[config.mk]
export PLATFORM = ihp-sg13g2
export DESIGN_NAME = uart_debug_loader
export DESIGN_NICKNAME = d
export VERILOG_FILES = /design/src/rtl/uart_debug_loader_pkg.sv /design/src/rtl/byte_timeout.sv /design/src/rtl/uart_debug_loader.sv
export SDC_FILE = /design/constraint.sdc
export NUM_CORES = 1
export LEC_CHECK = 0
export BUFFER_PORTS_ARGS = -buffer_cell sg13g2_buf_4
export CAP_MARGIN = 20
export CORE_MARGIN = 24
export CORE_UTILIZATION = 30
export DETAILED_ROUTE_END_ITERATION = 10
export PLACE_DENSITY = 0.47
export SYNTH_ARGS = -nofsm -noshare
export SYNTH_HDL_FRONTEND = slang
export SYNTH_SLANG_ARGS = --single-unit
[constraint.sdc]
create_clock -name CLK -period 1.9 [get_ports CLK]
set_clock_uncertainty 0.05 [all_clocks]
set_input_delay 0 -clock CLK [delete_from_list [all_inputs] [get_ports CLK]]
set_output_delay 0 -clock CLK [all_outputs]
set_load 0.05 [all_outputs]
[src/rtl/uart_debug_loader_pkg.sv]
// rtl/uart_debug_loader_pkg.sv - shared state encoding, byte order and defaults for the UART debug loader
package uart_debug_loader_pkg;

  typedef enum logic [2:0] {
    ST_RECV      = 3'd0,
    ST_STEP_LO   = 3'd1,
    ST_STEP_HI   = 3'd2,
    ST_SETTLE    = 3'd3,
    ST_TX_ISSUE  = 3'd4,
    ST_TX_WAITHI = 3'd5,
    ST_TX_WAITLO = 3'd6
  } state_t;

  localparam logic        LITTLE_ENDIAN      = 1'b1;
  localparam logic [23:0] DEF_TIMEOUT_CYCLES = 24'd1200000;
  localparam logic [3:0]  DEF_SETTLE_CYCLES  = 4'd2;

  function automatic logic [1:0] byte_lane(input logic [1:0] idx);
    return LITTLE_ENDIAN ? idx : 2'd3 - idx;
  endfunction

endpackage

[src/rtl/byte_timeout.sv]
// rtl/byte_timeout.sv - inter-byte idle counter that saturates at LIMIT-1 and flags expiry
module byte_timeout
  import uart_debug_loader_pkg::*;
#(
  parameter logic [23:0] LIMIT = DEF_TIMEOUT_CYCLES
) (
  input  logic i_clk,
  input  logic i_rst,
  input  logic i_clr,
  input  logic i_en,
  output logic o_expired
);

  logic [23:0] r_count;

  always_ff @(posedge i_clk) begin
    if (i_rst || i_clr) begin
      r_count <= '0;
    end else if (i_en && !o_expired) begin
      r_count <= r_count + 24'd1;
    end
  end

  assign o_expired = (r_count == LIMIT - 24'd1);

endmodule

[src/rtl/uart_debug_loader.sv]
// rtl/uart_debug_loader.sv - assembles 4 RX bytes into testWord, pulses stepClock, returns result over TX
module uart_debug_loader
  import uart_debug_loader_pkg::*;
#(
  parameter logic [23:0] TIMEOUT_CYCLES = DEF_TIMEOUT_CYCLES,
  parameter logic [3:0]  SETTLE_CYCLES  = DEF_SETTLE_CYCLES,
  parameter int          RESULT_BYTES   = 2
) (
  input  logic        CLK,
  input  logic        RST,
  input  logic [7:0]  RXbuffer,
  input  logic        RXready,
  input  logic        TXbusy,
  input  logic [15:0] result,
  output logic [7:0]  TXbuffer,
  output logic        TXstart,
  output logic [31:0] testWord,
  output logic        stepClock,
  output logic        busy,
  output logic        overrun
);

  state_t      r_state;
  state_t      w_next;
  logic [1:0]  r_cnt;
  logic [31:0] r_shadow;
  logic [31:0] w_shadow_next;
  logic [3:0]  r_settle;
  logic [15:0] r_capture;
  logic        r_tx_idx;
  logic        w_rx_accept;
  logic        w_commit;
  logic        w_to_en;
  logic        w_to_clr;
  logic        w_expired;
  logic        w_settled;
  logic        w_tx_fire;
  logic        w_tx_last;

  assign w_rx_accept = (r_state == ST_RECV) && RXready;
  assign w_commit    = w_rx_accept && (r_cnt == 2'd3);
  assign w_to_en     = (r_state == ST_RECV) && (r_cnt != 2'd0) && !RXready;
  assign w_to_clr    = w_rx_accept || (w_to_en && w_expired);
  assign w_settled   = (r_settle == SETTLE_CYCLES - 4'd1);
  assign w_tx_fire   = (r_state == ST_TX_ISSUE) && !TXbusy;
  assign w_tx_last   = (int'(r_tx_idx) == RESULT_BYTES - 1);

  byte_timeout #(.LIMIT(TIMEOUT_CYCLES)) u_timeout (
    .i_clk     (CLK),
    .i_rst     (RST),
    .i_clr     (w_to_clr),
    .i_en      (w_to_en),
    .o_expired (w_expired)
  );

  // Shadow with the incoming byte merged, so the commit edge sees the full word.
  always_comb begin
    w_shadow_next = r_shadow;
    w_shadow_next[{byte_lane(r_cnt), 3'b000} +: 8] = RXbuffer;
  end

  always_ff @(posedge CLK) begin
    if (RST) r_state <= ST_RECV;
    else     r_state <= w_next;
  end

  always_comb begin
    w_next = r_state;
    case (r_state)
      ST_RECV:      if (w_commit) w_next = ST_STEP_LO;
      ST_STEP_LO:   w_next = ST_STEP_HI;
      ST_STEP_HI:   w_next = ST_SETTLE;
      ST_SETTLE:    if (w_settled) w_next = ST_TX_ISSUE;
      ST_TX_ISSUE:  if (!TXbusy) w_next = ST_TX_WAITHI;
      ST_TX_WAITHI: if (TXbusy) w_next = ST_TX_WAITLO;
      ST_TX_WAITLO: if (!TXbusy) w_next = w_tx_last ? ST_RECV : ST_TX_ISSUE;
      default:      w_next = ST_RECV;
    endcase
  end

  always_ff @(posedge CLK) begin
    if (RST) begin
      TXbuffer  <= '0;
      TXstart   <= 1'b0;
      testWord  <= '0;
      stepClock <= 1'b1;
      busy      <= 1'b0;
      overrun   <= 1'b0;
      r_cnt     <= '0;
      r_shadow  <= '0;
      r_settle  <= '0;
      r_capture <= '0;
      r_tx_idx  <= 1'b0;
    end else begin
      TXstart <= 1'b0;
      if (RXready && busy) overrun <= 1'b1;
      if (w_rx_accept) begin
        r_shadow <= w_shadow_next;
        r_cnt    <= w_commit ? 2'd0 : r_cnt + 2'd1;
      end else if (w_to_en && w_expired) begin
        r_cnt <= 2'd0;
      end
      if (w_commit) begin
        testWord <= w_shadow_next;
        busy     <= 1'b1;
      end
      if (r_state == ST_STEP_LO) stepClock <= 1'b0;
      if (r_state == ST_STEP_HI) begin
        stepClock <= 1'b1;
        r_settle  <= '0;
      end
      if (r_state == ST_SETTLE) begin
        if (w_settled) begin
          r_capture <= result;
          r_tx_idx  <= 1'b0;
        end else begin
          r_settle <= r_settle + 4'd1;
        end
      end
      if (w_tx_fire) begin
        TXbuffer <= r_tx_idx ? r_capture[15:8] : r_capture[7:0];
        TXstart  <= 1'b1;
      end
      if ((r_state == ST_TX_WAITLO) && !TXbusy) begin
        if (w_tx_last) busy <= 1'b0;
        else           r_tx_idx <= r_tx_idx + 1'b1;
      end
    end
  end

endmodule
Word-level counts from Yosys, hierarchy flattened
Cells that the tools add are included.
Operators by class
  mux-type cells: 23
  add/sub/neg operators: 5
  eq/ne operators: 14
  shifts and indexed selects: 2
  reduce and logical (&&, ||, !) cells: 20
Operators with widths (number)
  bitwise mux 32 bit: 1
  variable shift 8 x 7 -> 32 bit, first input constant: 1
  variable part select 8 x 7 -> 32 bit: 1
  adder 24 x 1 -> 24 bit, second input constant: 1
  equality test 24 x 21 -> 1 bit, second input constant: 1
  one-hot mux 3 bit (7 select lines): 1
  2-to-1 mux 3 bit: 6
  2-to-1 mux 4 bit: 3
  != test 2 bit, second input constant: 5
  equality test 3 bit, second input constant: 3
  logical AND 1 bit: 9
  2-to-1 mux 1 bit: 8
  2-to-1 mux 8 bit: 1
  negator 5 -> 7 bit: 1
  equality test 3 x 2 -> 1 bit, second input constant: 2
  2-to-1 mux 2 bit: 3
  AND reduction 5 bit: 1
  adder 4 x 1 -> 4 bit, second input constant: 1
  equality test 4 x 1 -> 1 bit, second input constant: 1
  nonzero test 2 bit: 2
  equality test 3 x 1 -> 1 bit, second input constant: 1
  zero test 1 bit: 3
  zero test 3 bit: 1
  adder 2 x 1 -> 2 bit, second input constant: 1
  5 further kinds: 6
Word-level totals
  register bits: 126
  input port bits: 28
  logic and storage cells: 77

Longest topological paths before layout
Gate-level depths: netlist of run 1.
  depth after elaboration: 6
  depth in mapped cells: 9
  gate-level depth less buffers: 5

By module
A second synthesis of run 1 with hierarchy kept.
Second synthesis, totals
  cell total of the unflattened synthesis: 602
  area total of the unflattened synthesis: 10307.6 µm²
Modules (own cells, without submodules)
  uart_debug_loader: times used 1, area each 7941.6 µm², cells an instance 464
  byte_timeout: times used 1, area each 2366.0 µm², cells an instance 138

Worst setup path after synthesis of run 1
Ideal clock, no wire load.
  path kind: flip-flop to flip-flop
  start: reg u_timeout.r_count[1]
  end: reg u_timeout.r_count[18]
  cell stages (with the launch flop): 10
  slack: 537 ps
  setup time: 125 ps
  buffers on the path: 4
  arrival: 1188 ps
  required time: 1725 ps
  path through: dfrbpq_1 > and4_2 > and4_1 > buf_4 > and4_1 > buf_8 > a21o_2 > buf_8 > buf_16 > a21oi_2
Between the ends
  word-level cells in the longest chain between the ends: 4
  elaborated cells between the ends (all ways): 7
RTL lines
  from (decl): RTL line byte_timeout.sv:14  | logic [23:0] r_count;
  from (signal assigned): RTL line byte_timeout.sv:20  | r_count <= r_count + 24'd1;
  parallel branches: the longest is 4 deep, another holds adder 24 x 1 -> 24 bit
Parallel ways; which one is timed is not known.
A chain may end at the register's enable or synchronous reset.

Worst setup path in the final report of run 1
  start: reg u_timeout.r_count[0]
  end: reg u_timeout.r_count[13]
The elaborated chain is that of the path after synthesis.

==> results.yml, run 1 <==
global_routing:
  overflow: 0
  grt_pass1_wl_mm: 32.29
  grt_max_degree: 17
  grt_pass1_vias: 5109
  antenna_found_initial: 0
  grt.total_usage: 0.05069
floorplan:
  rows: 48
  fp.dieW_um: 235.1
  start_util: 0.3101
  io_pins: 72
  taps: 0
  die_h_um: 235.1
  core_mm2: 0.03388
  die-area_mm2: 0.05529
detailed_routing:
  drtIter0Drc: 157
  wire_per_inst_um: 22.23
  wl_metal4_um: 160
  drt_wl_total_mm: 19.86
  wl_metal2_mm: 10.18
  vias: 4708
  drt_first_pass_iters: 4
  drc: 0
  ant_nets: 0
  routed_via_density: 5.272
  wl_metal3_mm: 9.512
logic_synthesis:
  netlist_area_mm2: 0.01051
  synth_seq_area_share: 0.5503
  yosys-top-cells-area: "dfrbpq_1 (55%), nand2_1 (11%), a21oi_1 (8.9%), buf_1 (2.1%), nor2_1 (1.9%)"
  ys.warnings.count: 1
  synth.top_cell.area_share: 0.5503
  yosysUniqueCellTypes: 34
  netlist_instances: 625
  synth_area_leader_cell: "dfrbpq_1"
  avgSynthCellArea_um2: 16.81
  ys_ff_latch: 118
final_layout:
  design_area_mm2: 0.01410
  antenna_cells: 0
  final_nets: 913
  area_delta_synth_final_pct: 34.20
  final_cell_count_no_fill: 893
  nFillCells: 2102
  final_common_cell: "nand2_1"
  drive_gt1_frac: 0.1736
  utilization: 0.4161
  mostFrequentLayoutCells: "nand2_1 (163), dfrbpq_1 (118), tiehi (118)"
sta:
  hold_viol_final: 0
  drv_fanout: 1
  slew_viol_final: 0
  timing.final.ws_setup_ns: 0.2852
  fin_crit_sh: 0.8499
  min_period_ns: 1.615
  finalSetupViolations: 0
  relSlewSlack: 0.8517
  setup_tns_ns: 0
  fmax_mhz: 619.3
  whs_ns: 0.1249
  rsz0062_at_grt: "no"
  tightestPinTransition_ns: 0.3719
hold_path:
  hold_path_class: "input port to flop"
  min_from: "result[7]"
cts:
  clock_latency_ns: 0.38
  cts_tree: "done"
  cts-buffers-inserted: 49
  clkSinkCount: 118
  cts-root-buf: "buf_8"
  cts.path.max_buffers: 3
  path_clk_slew_ns: 0.02
  cts-resized-gates: 0
  htree_levels: 5
pwr:
  leakage_nw: 1318
  switching_share: 0.1699
  fin_total_pwr_mw: 7.334
  max-vdd-ir-drop_v: 0.008425
  seq_power_share: 0.474
  switchingPower_mw: 1.246
  combPwrFrac: 0.048
  p_int_mw: 6.086
  clkPwrFrac: 0.478
  power.density_mw_per_mm2: 520.2
placed_design:
  dp_hpwl_mm: 14.91
  dp_cells: 807
  place_area_mm2: 0.01210
  port_buffers: 71
  finalWeightedCongestion: 0.5141
  pre_cts_ws_ns: 0.2772
setup_path:
  critPathArrivalTime_ns: 1.80
  worst_path_largest_cell_delay_ns: 0.26
  path_class: "flop to flop"
  cp_data_required_time_ns: 2.09
  slowest_stage: "and4_1"
  path_cells: "and4_2, and4_1, and4_1, a21o_2, buf_1, nor2_2"
  cpMostUsedCell: "and4_1"
  crit_path_end_kind: "flop"
  crit_start: "u_timeout.r_count[0]"
  start_kind: "flop"
  reg2reg_from: "u_timeout.r_count[0]"
  cp_max_fo: 8
run_status:
  status: "finished, violations left"
  violations: "max-fanout violations"
flow_run:
  drv_cap: 0
power groups by stage:
stage	clock, mW	sequential (mW)	combinational, mW
floorplan	0	3.50	0.251
global placement	0	3.50	0.311
detailed placement	0	3.50	0.316
CTS	3.56	3.48	0.353
global route	3.70	3.48	0.397
finish	3.50	3.48	0.352
timing repair:
| action | in CTS | in global routing |
|---|---|---|
| setup buffers | 0 | 0 |
| endpoints found under the hold margin | 67 | 0 |
| hold buffers | 27 | 0 |
final cells by class:
| type | count | area [um^2] | share of cell area |
|---|---|---|---|
| sequential | 118 | 5781 | 0.4100 |
| inverter | 10 | 54.43 | 0.003861 |
| clock buffer | 49 | 1504 | 0.1067 |
| clock inverter | 10 | 54.43 | 0.003861 |
| multi-input combinational | 442 | 4015 | 0.2848 |
| timing repair buffer | 146 | 1833 | 0.1300 |
| tie | 118 | 856.4 | 0.06075 |
sequential cells by signal, summed over array words and instances (netlist names):
signal	cells
r_shadow	24
testWord	32
r_capture	16
r_tx_idx	1
busy	1
overrun	1
r_settle	4
TXbuffer	8
stepClock	1
u_timeout.r_count	24
r_state	3
r_cnt	2
TXstart	1
worst paths after layout:
kind                      endpoint  slack [ns]  depth (start not counted)
min reg2reg                overrun        0.24                          2
max          u_timeout.r_count[13]        0.29                          6
min                   r_capture[7]        0.12                          4
max reg2reg  u_timeout.r_count[13]        0.29                          6
kinds of logic (layout without fill, tap and decap cells):
logic type | Yosys count | after routing | share of synthesized area
other | 1 | 118 | 0.0006909
AOI/OAI and AO/OA | 139 | 139 | 0.1280
DFF | 118 | 118 | 0.5503
and+or+nand+nor | 292 | 292 | 0.2390
xor gates and xnor gates | 11 | 11 | 0.01520
buffers and inverters | 64 | 215 | 0.06684
synthesized netlist by cell type:
cell and number:
nand2_1 163, dfrbpq_1 118, a21oi_1 103, buf_1 30
nor2_1 28, o21ai_1 18, nand3_1 17, or3_1 15
nor2_2 12, xor2_1 11, inv_1 10, nand4_1 10
a21oi_2 9, nor2b_1 9, buf_2 8, buf_4 7
buf_8 7, and2_1 6, nor3_1 6, nand2b_1 5
nor3_2 5, and4_1 4, nor4_1 4, a221oi_1 3
a22oi_1 3, and3_1 3, a21o_1 2, buf_16 2
nor4_2 2, a21o_2 1, and4_2 1, or2_1 1
or3_2 1, tiehi 1
layer usage:
layer   up-vias  GRT usage  part of all wire
Metal5        -          0                 0
Metal2     2077     0.1182              0.51
Metal3       34    0.08749              0.48
Metal1     2597          -                 -
Metal4        0          0            0.0081
worst max-delay path, delay by kind of cell (launching register included):
family	cells	cell delay, ns
AND/OR/NAND/NOR	4	0.78
buffers and inverters	1	0.24
flip-flops	1	0.22
AO/OA/AOI/OAI	1	0.20
No activity file was read; power rests on OpenSTA's default activity.
==> run 2, diff against run 1 <==
- PLACE_DENSITY: 0.47 -> 0.49
- clock period: 1.9 -> 1.4 ns (I/O delays scaled with it)
==> results.yml, run 2 (synthesis gave the netlist of run 1 again) <==
run_status:
  status: "finished, violations left"
  violations: "max-fanout violations"
sta:
  tightestPinTransition_ns: 0.2727
  finalSetupViolations: 0
  fin_crit_sh: 0.9439
  relSlewSlack: 0.8912
  fmax_mhz: 756.7
  hold_viol_final: 0
  slew_viol_final: 0
  setup_tns_ns: 0
  drv_fanout: 1
  rsz0062_at_grt: "no"
  min_period_ns: 1.321
  whs_ns: 0.1191
setup_path:
  cpMostUsedCell: "or3_1"
  critPathArrivalTime_ns: 1.51
  worst_path_largest_cell_delay_ns: 0.21
  crit_buf_inv: 2
  slowest_stage: "nor4_2"
  cp_data_required_time_ns: 1.59
  cp_top_family: "simple AND/OR/NAND/NOR gates"
  cp_max_fo: 3
  start_kind: "flop"
  path_class: "flop to flop"
  path_cells: "or3_1, nor4_2, buf_2, buf_1, nand3_1, or3_1, a21oi_2"
  crit_path_end_kind: "flop"
final_layout:
  drive_gt1_frac: 0.1876
  area_delta_synth_final_pct: 36.89
  final_common_cell: "nand2_1"
  mostFrequentLayoutCells: "nand2_1 (163), tiehi (118), dfrbpq_1 (117)"
  reg_top3: "testWord x32, r_shadow x24, u_timeout.r_count x24"
  antenna_cells: 0
  final_nets: 937
  design_area_mm2: 0.01438
  nFillCells: 2049
  largest_register: "testWord"
  largest_reg_flops: 32
floorplan:
  die_h_um: 235.1
  die-area_mm2: 0.05529
  taps: 0
  core_mm2: 0.03388
  io_pins: 72
  start_util: 0.3101
  fp.dieW_um: 235.1
  rows: 48
detailed_routing:
  vias: 4818
  wl_metal4_um: 221
  ant_nets: 0
  wl_metal3_mm: 9.245
  drt_first_pass_iters: 4
  routed_via_density: 5.254
  wire_per_inst_um: 21.72
  drt_wl_total_mm: 19.92
  drtIter0Drc: 111
  wl_metal2_mm: 10.45
  drc: 0
cts:
  clock_latency_ns: 0.37
  cts_tree: "done"
  cts-buffers-inserted: 49
  clkSinkCount: 118
  cts.path.max_buffers: 3
  htree_levels: 5
  path_clk_slew_ns: 0.02
  cts-root-buf: "buf_8"
global_routing:
  grt_pass1_vias: 5211
  antenna_found_initial: 0
  grt_max_degree: 17
  overflow: 0
  grt.total_usage: 0.05018
  grt_pass1_wl_mm: 32.33
placed_design:
  port_buffers: 71
  dp_hpwl_mm: 14.99
  place_area_mm2: 0.01232
  finalWeightedCongestion: 0.5250
pwr:
  leakage_nw: 1315
  power.density_mw_per_mm2: 692.4
  max-vdd-ir-drop_v: 0.02009
flow_run:
  drv_cap: 0
hold_path:
  hold_path_class: "input port to flop"
## run 2: changes by cell type in the layout (fill, tap and decap cells not counted), sizes merged
cell / before / now
buf: 168 / 192
## run 2: report_power, final
group / switching [mW] / total, mW / internal [mW]
Combinational: 0.319 / 0.517 / 0.198
Clock: 1.33 / 4.73 / 3.40
Sequential: 0.0289 / 4.71 / 4.68
Total: 1.67 / 9.96 / 8.28
## run 2: tightest hold or removal path: cells and delay by family
kind / cells / cell delay [ns]
AOI/OAI and AO/OA: 1 / 0.03
buffers and inverters: 2 / 0.46
## run 2: per-layer routing
| layer | global-route usage | part of all wire | vias up |
|---|---|---|---|
| Metal5 | 0 | 0 | - |
| Metal4 | 0 | 0.011 | 0 |
| Metal3 | 0.08271 | 0.46 | 43 |
| Metal2 | 0.1220 | 0.52 | 2126 |
| Metal1 | - | - | 2649 |
## run 2: path summary, 6_finish.rpt
kind                startpoint               endpoint  slack, ns  depth (start not counted)
setup reg to reg    r_state[2]  u_timeout.r_count[20]       0.08                          7
setup / recovery    r_state[2]  u_timeout.r_count[20]       0.08                          7
hold / removal             RST            r_settle[1]       0.12                          3
hold reg to reg   r_shadow[18]           testWord[18]       0.24                          2
## run 2: area by class of cell
cell class                 instances  area (um^2)  area share
clock inverter                    10        54.43    0.003785
timing repair buffer             170         2101      0.1461
multi-input combinational        442         4028      0.2801
inverter                          10        54.43    0.003785
sequential                       118         5782      0.4021
tie                              118        856.4     0.05955
clock buffer                      49         1504      0.1046
## run 2: metrics by stage
step | power (mW) | setup slack, ns | utilization | cells
finish | 9.957 | 0.07854 | 0.4245 | 917
global route | 10.29 | 0.001497 | 0.4245 | 917
detailed placement | 5.211 | 0.002616 | 0.3638 | 828
floorplan | 5.095 | 0.03698 | - | 742
CTS | 10.03 | 0.01099 | 0.4228 | 914
global placement | 5.206 | 0.03958 | 0.3638 | 828
## run 2: repair_timing
action,CTS,global route
setup buffers,0,3
hold buffers,27,0
cloned,0,0
resized for setup,1,10
setup endpoints to repair,1,41
endpoints found under the hold margin,67,0
pin swaps,0,5
